===== src/rtl/step_ena_scheduler.sv =====
// Per-time-step sequencer: periodic step tick, then in-order enable windows
// to NUM_STAGES solver stages, each waiting on its done, with error flags.
//
// state  | meaning
// S_IDLE | no step in progress, waiting for step_tick
// S_ENA  | stage_ena[r_k] high, window counter running
// S_WAIT | window closed, waiting for stage r_k done or TIMEOUT
module step_ena_scheduler #(
  parameter int NUM_STAGES = 4,
  parameter int LEN_W      = 8,
  parameter int CNT_W      = 16,
  parameter int TIMEOUT    = 1000
) (
  input  logic                        clk,
  input  logic                        rst,
  input  logic                        run,
  input  logic [CNT_W-1:0]            period,
  input  logic [NUM_STAGES*LEN_W-1:0] ena_len,
  input  logic [NUM_STAGES-1:0]       stage_done,
  input  logic                        err_clr,
  output logic                        step_tick,
  output logic [NUM_STAGES-1:0]       stage_ena,
  output logic                        busy,
  output logic [15:0]                 step_cnt,
  output logic                        overrun,
  output logic                        timeout_err
);

  localparam int K_W  = (NUM_STAGES > 1) ? $clog2(NUM_STAGES) : 1;
  localparam int TO_W = $clog2(TIMEOUT + 1);
  localparam logic [K_W-1:0] LAST = K_W'(NUM_STAGES - 1);

  typedef enum logic [1:0] {S_IDLE, S_ENA, S_WAIT} state_t;

  state_t                      r_state;
  logic [CNT_W-1:0]            r_pcnt;
  logic [CNT_W-1:0]            r_period_l;
  logic [K_W-1:0]              r_k;
  logic [NUM_STAGES*LEN_W-1:0] r_len_l;
  logic [LEN_W-1:0]            r_ecnt;
  logic [TO_W-1:0]             r_wcnt;
  logic                        r_done_seen;

  logic [CNT_W-1:0] w_period_clamp;
  logic [K_W-1:0]   w_k_nxt;
  logic [LEN_W-1:0] w_len_nxt;
  logic [LEN_W-1:0] w_len0;
  logic             w_done_k;
  logic             w_wait_exit;
  logic             w_to_set;
  logic             w_ovr_set;

  // Window counter load: a zero length still yields a one-cycle window.
  function automatic logic [LEN_W-1:0] win_load(input logic [LEN_W-1:0] len);
    return (len == '0) ? '0 : len - 1'b1;
  endfunction

  always_comb begin
    w_period_clamp = (period < CNT_W'(2)) ? CNT_W'(2) : period;
    w_k_nxt        = (r_k == LAST) ? '0 : r_k + 1'b1;
    w_len_nxt      = r_len_l[int'(w_k_nxt)*LEN_W +: LEN_W];
    w_len0         = ena_len[LEN_W-1:0];
    w_done_k       = r_done_seen | stage_done[r_k];
    w_wait_exit    = (r_state == S_WAIT) && (w_done_k || (r_wcnt == '0));
    w_to_set       = (r_state == S_WAIT) && !w_done_k && (r_wcnt == '0);
    w_ovr_set      = step_tick && busy;
  end

  // Step period counter; the period is latched only when a new step starts.
  always_ff @(posedge clk or posedge rst) begin
    if (rst) begin
      r_pcnt     <= '0;
      r_period_l <= '0;
      step_tick  <= 1'b0;
    end else begin
      step_tick <= 1'b0;
      if (!run) begin
        r_pcnt <= '0;
      end else if (r_pcnt == '0) begin
        step_tick  <= 1'b1;
        r_period_l <= w_period_clamp;
        r_pcnt     <= CNT_W'(1);
      end else if (r_pcnt == r_period_l - CNT_W'(1)) begin
        r_pcnt <= '0;
      end else begin
        r_pcnt <= r_pcnt + CNT_W'(1);
      end
    end
  end

  always_ff @(posedge clk or posedge rst) begin
    if (rst) begin
      r_state     <= S_IDLE;
      r_k         <= '0;
      r_len_l     <= '0;
      r_ecnt      <= '0;
      r_wcnt      <= '0;
      r_done_seen <= 1'b0;
      stage_ena   <= '0;
      busy        <= 1'b0;
      step_cnt    <= '0;
    end else begin
      case (r_state)
        S_IDLE: begin
          if (step_tick) begin
            r_len_l     <= ena_len;
            r_k         <= '0;
            r_ecnt      <= win_load(w_len0);
            r_done_seen <= 1'b0;
            stage_ena   <= NUM_STAGES'(1);
            busy        <= 1'b1;
            r_state     <= S_ENA;
          end
        end
        S_ENA: begin
          // Capture done during the window so a short pulse is never lost.
          if (stage_done[r_k]) r_done_seen <= 1'b1;
          if (r_ecnt == '0) begin
            stage_ena <= '0;
            r_wcnt    <= TO_W'(TIMEOUT - 1);
            r_state   <= S_WAIT;
          end else begin
            r_ecnt <= r_ecnt - 1'b1;
          end
        end
        S_WAIT: begin
          if (w_wait_exit) begin
            r_done_seen <= 1'b0;
            if (r_k == LAST) begin
              busy     <= 1'b0;
              step_cnt <= step_cnt + 16'd1;
              r_state  <= S_IDLE;
            end else begin
              r_k       <= w_k_nxt;
              r_ecnt    <= win_load(w_len_nxt);
              stage_ena <= NUM_STAGES'(1) << w_k_nxt;
              r_state   <= S_ENA;
            end
          end else begin
            r_wcnt <= r_wcnt - 1'b1;
          end
        end
        default: begin
          stage_ena <= '0;
          busy      <= 1'b0;
          r_state   <= S_IDLE;
        end
      endcase
    end
  end

  // Sticky error flags; a set on the same edge as err_clr wins.
  always_ff @(posedge clk or posedge rst) begin
    if (rst) begin
      overrun     <= 1'b0;
      timeout_err <= 1'b0;
    end else begin
      if (w_ovr_set)    overrun <= 1'b1;
      else if (err_clr) overrun <= 1'b0;
      if (w_to_set)     timeout_err <= 1'b1;
      else if (err_clr) timeout_err <= 1'b0;
    end
  end

endmodule


===== config.mk =====
export PLATFORM = ihp-sg13g2
export DESIGN_NAME = step_ena_scheduler
export DESIGN_NICKNAME = d
export VERILOG_FILES = /design/src/rtl/step_ena_scheduler.sv
export SDC_FILE = /design/constraint.sdc
export NUM_CORES = 1
export LEC_CHECK = 0
export BUFFER_PORTS_ARGS = -buffer_cell sg13g2_buf_1
export CORE_MARGIN = 30
export CORE_UTILIZATION = 45
export DETAILED_ROUTE_END_ITERATION = 6
export PLACE_DENSITY = 0.68
export SLEW_MARGIN = 25
export SYNTH_ARGS = -nofsm -noshare
export SYNTH_HDL_FRONTEND = slang
export SYNTH_SLANG_ARGS = --single-unit

===== constraint.sdc =====
create_clock -name clk -period 7.35 [get_ports clk]
set_input_delay 1.47 -clock clk [delete_from_list [all_inputs] [get_ports clk]]
set_output_delay 1.47 -clock clk [all_outputs]
set_load 0.05 [all_outputs]

* Yosys cells after proc, flatten, opt, wreduce, memory -nomap -nowiden
Cells that the tools add are included.
Cells by class: shift-type cells 2, order comparisons 2, multiplexer cells 44, reduce and logical (&&, ||, !) cells 27, bitwise logic cells 2, equal/unequal tests 12, $add $sub $neg 8
Operators by type and width (count):
- $mux 16 | 4
- $mux 8 | 6
- $add 16x1->16 const B | 2
- $shiftx 32x6->8 | 1
- $logic_not 8->1 | 3
- $pmux 8 s3 | 1
- $sub 8x1->8 const B | 3
- $mux 10 | 2
- $pmux 10 s2 | 1
- $eq 16x16->1 | 1
- $logic_not 16->1 | 1
- $lt 16x2->1 const B | 1
- $mux 4 | 4
- $ne 2x2->1 const B | 8
- $reduce_and 4->1 | 4
- $sub 16x1->16 const B | 1
- $mux 2 | 7
- $mux 1 | 13
- $pmux 4 s3 | 1
- $logic_not 10->1 | 1
- $sub 10x1->10 const B | 1
- $reduce_and 3->1 | 3
- $reduce_bool 2->1 | 4
- $pmux 1 s3 | 2
- other kinds (17) | 22
Word-level totals: input port bits 56, logic and storage cells 111, register bits after elaboration 111

* Longest topological paths before layout
Gate-level depths: netlist of run 1.
depth in word-level cells 8, depth in mapped cells 10

* Least setup slack after synthesis of run 1
OpenSTA, ideal clock, no wires.
kind in2reg, from in run, to reg r_period_l[9], path buffers 2, data arrival time 2432 ps, slack 4796 ps, setup time 122 ps, stages on the path 7, cell sequence inv_1 nor4_1 nand2_1 nor3_1 buf_1 buf_1 mux2_1
Between the ends: cells in the longest elaborated chain, start to end 1
Ends and longest elaborated chain:
- from (decl) | RTL line 16 | input logic run,
- $reduce_and 2->1 (no source line)
- to (signal assigned) | RTL line 81 | r_period_l <= w_period_clamp;
- to (decl) | RTL line 37 | logic [CNT_W-1:0] r_period_l;
Every way passes these cells. A chain may end at the register's enable or synchronous reset.

* Worst setup path in the final report of run 1
from in run, to reg r_period_l[7]
The elaborated chain is that of the path after synthesis.

==> results of run 1 <==
per-layer routing:
metal   track usage, %  wire (um)
Metal5               0          0
Metal4           0.124        665
Metal3            8.95       8330
Metal2            15.3      11200
power groups by stage:
stage               combinational [mW]  sequential (mW)  clock, mW
floorplan                        0.254             1.08          0
global placement                 0.301             1.10          0
detailed placement               0.312             1.10          0
CTS                              0.314             1.10      0.501
global route                     0.346             1.11      0.523
finish                           0.314             1.10      0.492
cells in the final DEF (no fill, tap or decap), types with 14 or more instances in the layout:
master / netlist / routed
buf_1: 26 / 120
dfrbpq_1: 111 / 111
mux2_1: 51 / 51
nor3_1: 40 / 40
o21ai_1: 40 / 40
xnor2_1: 38 / 38
nand2_1: 34 / 34
inv_1: 26 / 27
nor2_1: 26 / 26
nor2b_1: 17 / 17
nand3_1: 16 / 16
xor2_1: 16 / 16
buf_16: 0 / 16
a21oi_1: 15 / 15
nand2b_1: 14 / 14
cell usage after synthesis:
library cell  instances
mux2_2                3
nor3_1               40
or3_1                 5
and2_1                8
or4_1                 4
a21oi_1              15
xor2_1               16
mux4_1                9
mux2_1               51
nor2_1               26
nor4_1               13
xnor2_1              38
nand2b_1             14
buf_1                26
and4_1                1
a221oi_1             11
nor4_2                3
nand2_1              34
buf_8                 2
nand3b_1              2
inv_1                26
and3_1                1
buf_4                 3
buf_2                 9
nand3_1              16
nor2b_1              17
a22oi_1               8
a21o_1                9
or2_1                 5
dfrbpq_1            111
o21ai_1              40
nand4_1              13
state kept, by name, summed over array words and instances, names as in the netlist, 2 cells and up:
| name | count |
|---|---|
| r_ecnt | 8 |
| r_k | 2 |
| r_len_l | 32 |
| r_pcnt | 16 |
| r_period_l | 16 |
| r_state | 2 |
| r_wcnt | 10 |
| stage_ena | 4 |
| step_cnt | 16 |
worst min path at each step:
stage | start | end | slack, ps | depth (start not counted)
after floorplan | r_ecnt[6] | r_ecnt[6] | 270 | 2
after global placement | step_cnt[15] | step_cnt[15] | 280 | 1
after detailed placement | step_cnt[15] | step_cnt[15] | 280 | 1
after CTS | timeout_err | timeout_err | 290 | 2
after global routing | step_cnt[14] | step_cnt[14] | 310 | 1
final | timeout_err | timeout_err | 280 | 2
cell type report:
type	instances	area share, %
flip-flops and latches	111	45.2
multi-input cells	402	40.2
repair buffers	120	7.23
clock buffers	17	6.22
inverters	26	1.18
clock inverters	1	0.0452
critical path, delay by kind of cell:
kind / cells / cell delay [ps]
mux: 1 / 200
buf+inv: 4 / 590
simple gates: 3 / 510
stage by stage:
stage / cell area, um2 / cells / utilization (%) / hold WS, ps / worst slack (ps)
final: 12000 / 677 / 51.7 / 282 / 4750
after global routing: 12000 / 677 / 51.7 / 309 / 4580
after CTS: 12000 / 677 / 51.7 / 288 / 4730
after detailed placement: 11300 / 659 / 48.5 / 279 / 4410
after global placement: 11300 / 659 / 48.5 / 276 / 4480
after floorplan: 10800 / 579 / - / 268 / 3770
kinds of logic after synthesis:
| logic type | count (synthesis) |
|---|---|
| buffers and inverters | 66 |
| multiplexers | 63 |
| AO/OA/AOI/OAI | 83 |
| XOR/XNOR | 54 |
| flip-flops | 111 |
| AND/OR/NAND/NOR | 202 |
==> results.json, run 1 <==
{
  "worst_slew_pin_slew_ps": 388,
  "violations": "max-fanout violations",
  "p_clk_share_pct": 25.9,
  "max_freq_ghz": 0.384,
  "grt_overflow": 0,
  "period_share_pct": 35.4,
  "antenna_found_initial": 0,
  "drv_slew": 0,
  "switching_share_pct": 20.5,
  "fanout_violations": 1,
  "synth.mux.area_fraction_pct": 12.3,
  "cp-startpoint": "run",
  "grt_pass1_vias": 4589,
  "ir_drop_v": 0.00255,
  "rr_endpoint": "step_cnt[15]",
  "worstPathMaxFanout": 8,
  "clk_root_buffer_cell": "buf_8",
  "yosys_warnings": 1,
  "first_pass_iters": 4,
  "drive_above_1_share_pct": 3.40,
  "fp.dieArea_um2": 46100,
  "area_delta_synth_final_pct": 11.7,
  "drt_drc_violations_left": 0,
  "yosys.area_share.xor_xnor_pct": 7.27,
  "cts_resized": 0,
  "seqPwrFrac_pct": 57.6,
  "worstHoldPathType": "reg -> reg",
  "power_leakage_nw": 773,
  "crit_chain": "buf_1 > inv_1 > nor4_1 > nand2_1 > nor3_1 > buf_1 > buf_1 > mux2_1",
  "synth_top_cell_by_area": "dfrbpq_1",
  "insertion_delay_ps": 310,
  "clock_skew_ps": 18.0,
  "cts_setup_buffers": 0,
  "fill_cells": 1281,
  "well_tap_count": 0,
  "ant_nets": 0,
  "synth_comb_area_leader": "simple AND/OR/NAND/NOR gates",
  "vias_per_cell": 6.64,
  "p_int_mw": 1.51,
  "rr_startpoint": "r_wcnt[1]",
  "wirelength_um": 20200,
  "htreeDepth": 4,
  "synth_compound_area_share_pct": 7.98,
  "finalSetupTns_ps": 0,
  "reg2reg_slack_ps": 5410,
  "place_hpwl_um": 16200,
  "seqCellArea_um2": 5440,
  "p_comb_share_pct": 16.5,
  "synth-seq-cells": 111,
  "synth_top_area_share_pct": 50.5,
  "diodes": 0,
  "hold_viol_final": 0,
  "grt_max_degree": 17,
  "tritoncts": "done",
  "arrival_ps": 2780,
  "synth_seq_area_share_pct": 50.5,
  "routedWlPerCell_um": 29.8,
  "grtUsageTotal_pct": 5.92,
  "power_mw": 1.90,
  "status": "complete, but fails checks",
  "core_um2": 23300,
  "critical_path_class": "in -> reg",
  "crit_end": "r_period_l[7]",
  "required_ps": 7520,
  "multi_input_area_um2": 4840,
  "cts_made_buffers": 17,
  "start_util_pct": 46.3,
  "rsz0062_at_grt": "no",
  "place_congestion": 0.519,
  "end_kind": "register",
  "synth_area_leaders": "dfrbpq_1, mux2_1, xnor2_1, nor3_1, o21ai_1",
  "power_density_nw_per_um2": 158,
  "relSlewSlack_pct": 84.5,
  "cts_max_path_buffers": 2,
  "syn_area_per_cell_um2": 18.6,
  "via_count": 4496,
  "rows": 40,
  "die-width_um": 215,
  "rr_worst_depth": 7,
  "fin_nets": 734,
  "syn_area_um2": 10800,
  "dieHeight_um": 215,
  "syn_nets": 635,
  "first_iter_violations": 233,
  "cp_slowest_stage_delay_ps": 290,
  "port_buffers": 79,
  "grt_pass1_wl_um": 31000,
  "synth_cells": 579,
  "yosysUniqueCellTypes": 32,
  "cap_violations": 0,
  "cpMostUsedCell": "buf_1",
  "synth-simple-area-share_pct": 17.3,
  "clkTransAtPathRegs_ps": 30,
  "worstSetupStartpointType": "input pin",
  "cts_hold_buf": 0,
  "p_switching_uw": 389,
  "layout_min_cycle_time_ps": 2600,
  "finalSetupViolations": 0,
  "cts.sinks": 111,
  "io_pins": 80,
  "crit_slowest_cell": "nor3_1"
}
(Power assumes the default switching activity.)
==> run 2, diff against run 1 <==
- ABC_AREA: unset -> 1
- PLACE_DENSITY: 0.68 -> 0.71
- clock period: 7.35 -> 2.09 ns (I/O delays scaled with it)
==> results.json, run 2 <==
{
  "rr_startpoint": "r_period_l[0]",
  "via_count": 4491,
  "core_um2": 22900,
  "vias_per_cell": 5.93,
  "grt_pass1_vias": 4674,
  "port_buffers": 79,
  "synth_cells": 621,
  "finalSetupViolations": 0,
  "synth_seq_area_share_pct": 52.4,
  "fanout_violations": 1,
  "worstHoldPathType": "reg -> reg",
  "arrival_ps": 2100,
  "synth_area_leaders": "dfrbpq_1, xnor2_1, nand2_1, mux2_1, inv_1",
  "period_share_pct": 92.5,
  "crit_chain": "nor2_2 > nand3_1 > nor3_2 > nand3_1 > nor3_2 > nand3_1 > nor2_2 > inv_2 > nand2_2 > nand2_2 > nand2_1 > nor2b_1 > nand3_1 > inv_4 > buf_8 > nor3_2",
  "grt_max_degree": 17,
  "cp_slowest_stage_delay_ps": 200,
  "largest_reg_flops": 32,
  "path_buf_inv": 3,
  "fin_util_pct": 52.3,
  "largest_register": "r_len_l",
  "hold_viol_final": 0,
  "required_ps": 2260,
  "drive_above_1_share_pct": 7.53,
  "grt_pass1_wl_um": 29900,
  "first_iter_violations": 184,
  "hold_depth": 1,
  "holdPathEnd": "step_cnt[6]",
  "clk_root_buffer_cell": "buf_8",
  "end_kind": "register",
  "power_density_nw_per_um2": 596,
  "cts_hold_buf": 0,
  "worstSetupStartpointType": "register",
  "cap_violations": 0,
  "routedWlPerCell_um": 25.0,
  "yosys_warnings": 1,
  "critical_path_class": "reg -> reg",
  "final_common_cell": "buf_1",
  "cts_max_path_buffers": 2,
  "yosysUniqueCellTypes": 33,
  "fin_nets": 814,
  "layout_min_cycle_time_ps": 1930,
  "syn_area_per_cell_um2": 16.7,
  "rr_worst_depth": 16,
  "cts_made_buffers": 17,
  "relSlewSlack_pct": 85.3,
  "synth_top_area_share_pct": 52.4,
  "ant_nets": 0,
  "grt_overflow": 0,
  "area_delta_synth_final_pct": 15.4,
  "crit_family": "simple AND/OR/NAND/NOR gates",
  "antenna_found_initial": 0,
  "rr_endpoint": "r_pcnt[12]",
  "well_tap_count": 0,
  "finalSetupTns_ps": 0,
  "power_leakage_nw": 751,
  "place_hpwl_um": 15300,
  "clkTransAtPathRegs_ps": 30,
  "io_pins": 80,
  "worstPathMaxFanout": 8,
  "crit_slowest_cell": "dfrbpq_2",
  "placed_area_um2": 11100,
  "synth_common_cells": "dfrbpq_1, nand2_1, inv_1",
  "rows": 40,
  "reg2reg_slack_ps": 160,
  "drt_drc_violations_left": 0,
  "die-width_um": 212,
  "post-synth-top-count-cell": "dfrbpq_1",
  "layout_common_cells": "buf_1, dfrbpq_1, nand2_1",
  "ir_drop_v": 0.00467,
  "grtUsageTotal_pct": 5.71,
  "cpMostUsedCell": "nand3_1",
  "syn_nets": 677,
  "diodes": 0,
  "final_cell_area_um2": 12000,
  "violations": "max-fanout violations",
  "dieHeight_um": 212,
  "synth_top_cell_by_area": "dfrbpq_1",
  "min_from": "step_cnt[6]",
  "synth_top_flop_cell": "dfrbpq_1",
  "max_freq_ghz": 0.517,
  "worst_slew_pin_slew_ps": 367,
  "status": "complete, but fails checks",
  "clock_skew_ps": 7.29,
  "insertion_delay_ps": 300,
  "synth-seq-cells": 111,
  "htreeDepth": 4,
  "first_pass_iters": 4,
  "fp.dieArea_um2": 44900,
  "place_congestion": 0.523,
  "start_util_pct": 45.3,
  "syn_area_um2": 10400,
  "wirelength_um": 18900,
  "tritoncts": "done",
  "cts.sinks": 111,
  "drv_slew": 0
}
run 2: changes by cell type in the layout (fill, tap and decap cells not counted), sizes merged, moves of 11 or more:
cell,before,now
a22oi,8,31
buf,137,150
inv,27,79
mux2,54,30
nand2,34,94
nor2,26,53
nor3,40,26
xnor2,38,49
xor2,16,4
run 2: layer usage:
metal   wire length, um  track usage, %
Metal5               28               0
Metal4              339               0
Metal3             7730            8.65
Metal2            10800            14.9
run 2: layout make-up:
| type | count | area [um2] |
|---|---|---|
| inverter | 78 | 437 |
| sequential | 111 | 5440 |
| clock buffer | 17 | 749 |
| multi-input combinational | 417 | 4370 |
| fill | 1289 | 10900 |
| timing repair buffer | 133 | 987 |
| clock inverter | 1 | 5.44 |
run 2: per-stage QoR:
stage / cells / total power [mW] / setup slack (ps) / hold WS (ps)
after floorplan: 621 / 5.06 / 309 / 268
after global placement: 728 / 5.36 / 154 / 270
after detailed placement: 728 / 5.42 / 56.2 / 280
after CTS: 746 / 7.18 / 51.9 / 274
after global routing: 757 / 7.48 / -9.72 / 281
final: 757 / 7.15 / 157 / 284
run 2: worst max path at each step:
stage                       start    endpoint  slack, ps  cells after the start
finish              r_period_l[0]  r_pcnt[12]        160                     16
global placement    r_period_l[0]  r_pcnt[11]        150                     16
detailed placement  r_period_l[0]  r_pcnt[10]         60                     16
CTS                 r_period_l[0]   r_pcnt[8]         50                     16
floorplan           r_period_l[0]  r_pcnt[10]        310                     14
global route        r_period_l[0]   r_pcnt[3]        -10                     16
run 2: kinds of logic after synthesis:
group | share of synthesized area (%)
and+or+nand+nor | 19.9
muxes | 5.24
AOI/OAI and AO/OA | 9.28
xor gates and xnor gates | 7.41
buffers and inverters | 5.76
DFF | 52.4
run 2: repair_timing:
action / CTS / global route
setup buffers: 0 / 11
gates resized for setup: 0 / 6
setup endpoints to repair: 0 / 18
run 2: power breakdown:
part / switching, mW / internal (mW)
registers: 0.263 / 3.71
logic: 0.765 / 0.682
clock network: 0.585 / 1.15
total: 1.61 / 5.53
==> run 3, diff against run 2 <==
- CELL_PAD_IN_SITES_DETAIL_PLACEMENT: unset -> 2
- CELL_PAD_IN_SITES_GLOBAL_PLACEMENT: unset -> 2
- CORE_UTILIZATION: 45 -> 35
- HOLD_SLACK_MARGIN: unset -> 0.03
- PLACE_DENSITY: 0.71 -> 0.8
==> results.json, run 3 (synthesis results as in run 2) <==
{
  "end_kind": "register",
  "worstSetupStartpointType": "register",
  "grt_pass1_vias": 5102,
  "arrival_ps": 2110,
  "p_int_mw": 5.56,
  "diodes": 0,
  "place_hpwl_um": 19100,
  "dieHeight_um": 232,
  "drt_drc_violations_left": 0,
  "layout_min_cycle_time_ps": 1930,
  "clkTransAtPathRegs_ps": 30,
  "first_pass_iters": 4,
  "worst_slew_pin_slew_ps": 406,
  "switching_share_pct": 23.5,
  "rsz0062_at_grt": "yes",
  "cap_violations": 0,
  "drive_above_1_share_pct": 9.27,
  "start_util_pct": 35.5,
  "final_cells": 766,
  "grt_max_degree": 17,
  "period_share_pct": 92.5,
  "cp.depth": 16,
  "cts_made_buffers": 17,
  "htreeDepth": 4,
  "route.metal3.wl_um": 8870,
  "vias_per_cell": 6.05,
  "rr_endpoint": "r_pcnt[5]",
  "finalSetupViolations": 0,
  "core_um2": 29200,
  "insertion_delay_ps": 300,
  "crit_end": "r_pcnt[5]",
  "crit_chain": "nor2_2 > nand3_1 > nor3_2 > nand3_1 > nor3_2 > nand3_1 > nor2_2 > inv_2 > nand2_2 > nand2_2 > nand2_1 > nor2b_2 > nand3_1 > inv_4 > buf_1 > nor3_2",
  "wirelength_um": 23700,
  "clk_root_buffer_cell": "buf_8",
  "grt_overflow": 0,
  "tritoncts": "done",
  "worstHoldPathType": "in -> reg",
  "port_buffers": 79,
  "largest_register": "r_len_l",
  "reg2reg_slack_ps": 160,
  "dp_cells": 731,
  "relSlewSlack_pct": 83.8,
  "die-width_um": 232,
  "required_ps": 2270,
  "via_count": 4634,
  "well_tap_count": 0,
  "finalSetupTns_ps": 0,
  "whs_ps": 286,
  "crit_slowest_cell": "dfrbpq_2",
  "clock_skew_ps": 6.93,
  "crit_family": "simple AND/OR/NAND/NOR gates",
  "rows": 45,
  "seqPwrFrac_pct": 54.7,
  "fp.dieArea_um2": 54000,
  "cp_slowest_stage_delay_ps": 190,
  "fin_nets": 823,
  "multi_input_area_um2": 4410,
  "violations": "max-fanout violations",
  "cpMostUsedCell": "nand3_1",
  "path_buf_inv": 3,
  "dr_wl_metal4_um": 272,
  "power_density_nw_per_um2": 598,
  "fanout_violations": 1,
  "rr_startpoint": "r_period_l[1]",
  "first_iter_violations": 168,
  "routedWlPerCell_um": 30.9,
  "power_leakage_nw": 1120,
  "ir_drop_v": 0.00945,
  "seqCellArea_um2": 5440,
  "critical_path_class": "reg -> reg",
  "power_mw": 7.27,
  "area_delta_synth_final_pct": 16.9,
  "grt_pass1_wl_um": 35900,
  "drv_slew": 0,
  "grtUsageTotal_pct": 5.82,
  "p_switching_mw": 1.71,
  "place_congestion": 0.506,
  "fill_cells": 1928,
  "cts_hold_buf": 0,
  "p_comb_share_pct": 21.2,
  "hold_viol_final": 0,
  "p_clk_share_pct": 24.0,
  "final_common_cell": "buf_1",
  "largest_reg_flops": 32,
  "cts_max_path_buffers": 2,
  "max_freq_ghz": 0.517,
  "cts.sinks": 111,
  "worstPathMaxFanout": 5,
  "cp-startpoint": "r_period_l[1]",
  "ant_nets": 0,
  "rr_worst_depth": 16,
  "antenna_found_initial": 0,
  "layout_common_cells": "buf_1, dfrbpq_1, nand2_1",
  "status": "complete, but fails checks",
  "io_pins": 80,
  "wl_metal2_um": 14500
}
run 3: changes by cell type in the layout (fill, tap and decap cells not counted), moves of 3 or more:
cell and delta:
nor2b_2 +3, buf_1 +7, nor2b_1 -3, nand2_2 +3, nand2_1 -3, nor2_2 +3, nor2_1 -3
run 3: how the worst min path moves through the flow:
stage	start	slack (ps)	endpoint	depth (start not counted)
final	err_clr	290	timeout_err	2
after global routing	err_clr	260	timeout_err	2
after CTS	period[0]	260	r_period_l[0]	3
after detailed placement	step_cnt[6]	280	step_cnt[6]	1
after global placement	step_cnt[15]	270	step_cnt[15]	1
after floorplan	r_len_l[0]	270	r_len_l[0]	2
run 3: worst reg2reg max path: cells and delay by family, from the launching register on:
| family | cells | stage delay (ps) |
|---|---|---|
| AND/OR/NAND/NOR | 13 | 1370 |
| buffers and inverters | 3 | 260 |
| flip-flops | 1 | 190 |
run 3: repair_timing:
item                       CTS  global route
resized for setup            2            18
setup buffers                0            17
pin swaps                    0            13
setup endpoints to repair    1            33
run 3: final cells by class:
type                            count  share of cell area (%)
Sequential cell                   111                    44.8
Multi-Input combinational cell    417                    36.3
Timing Repair Buffer              142                    9.04
Clock buffer                       17                    6.17
Inverter                           78                    3.62
Clock inverter                      1                  0.0448
run 3: metrics by stage:
stage	setup WS (ps)	area, um2	util (%)
after floorplan	309	10400	-
after global placement	182	11200	38.2
after detailed placement	13.8	11200	38.2
after CTS	13.0	11900	40.8
after global routing	-65.7	12100	41.5
final	158	12100	41.5
run 3: metal layers:
metal   part of all wire [%]  GRT usage, %
Metal2                    61          16.1
Metal3                    37          8.09
Metal4                   1.1             0
Metal5                     0             0
run 3: power groups by stage:
stage | logic [mW] | registers (mW) | clock network [mW]
floorplan | 1.11 | 3.95 | 0
global placement | 1.42 | 3.98 | 0
finish | 1.54 | 3.98 | 1.75
detailed placement | 1.50 | 4.01 | 0
global route | 1.72 | 4.03 | 1.86
CTS | 1.52 | 3.98 | 1.78
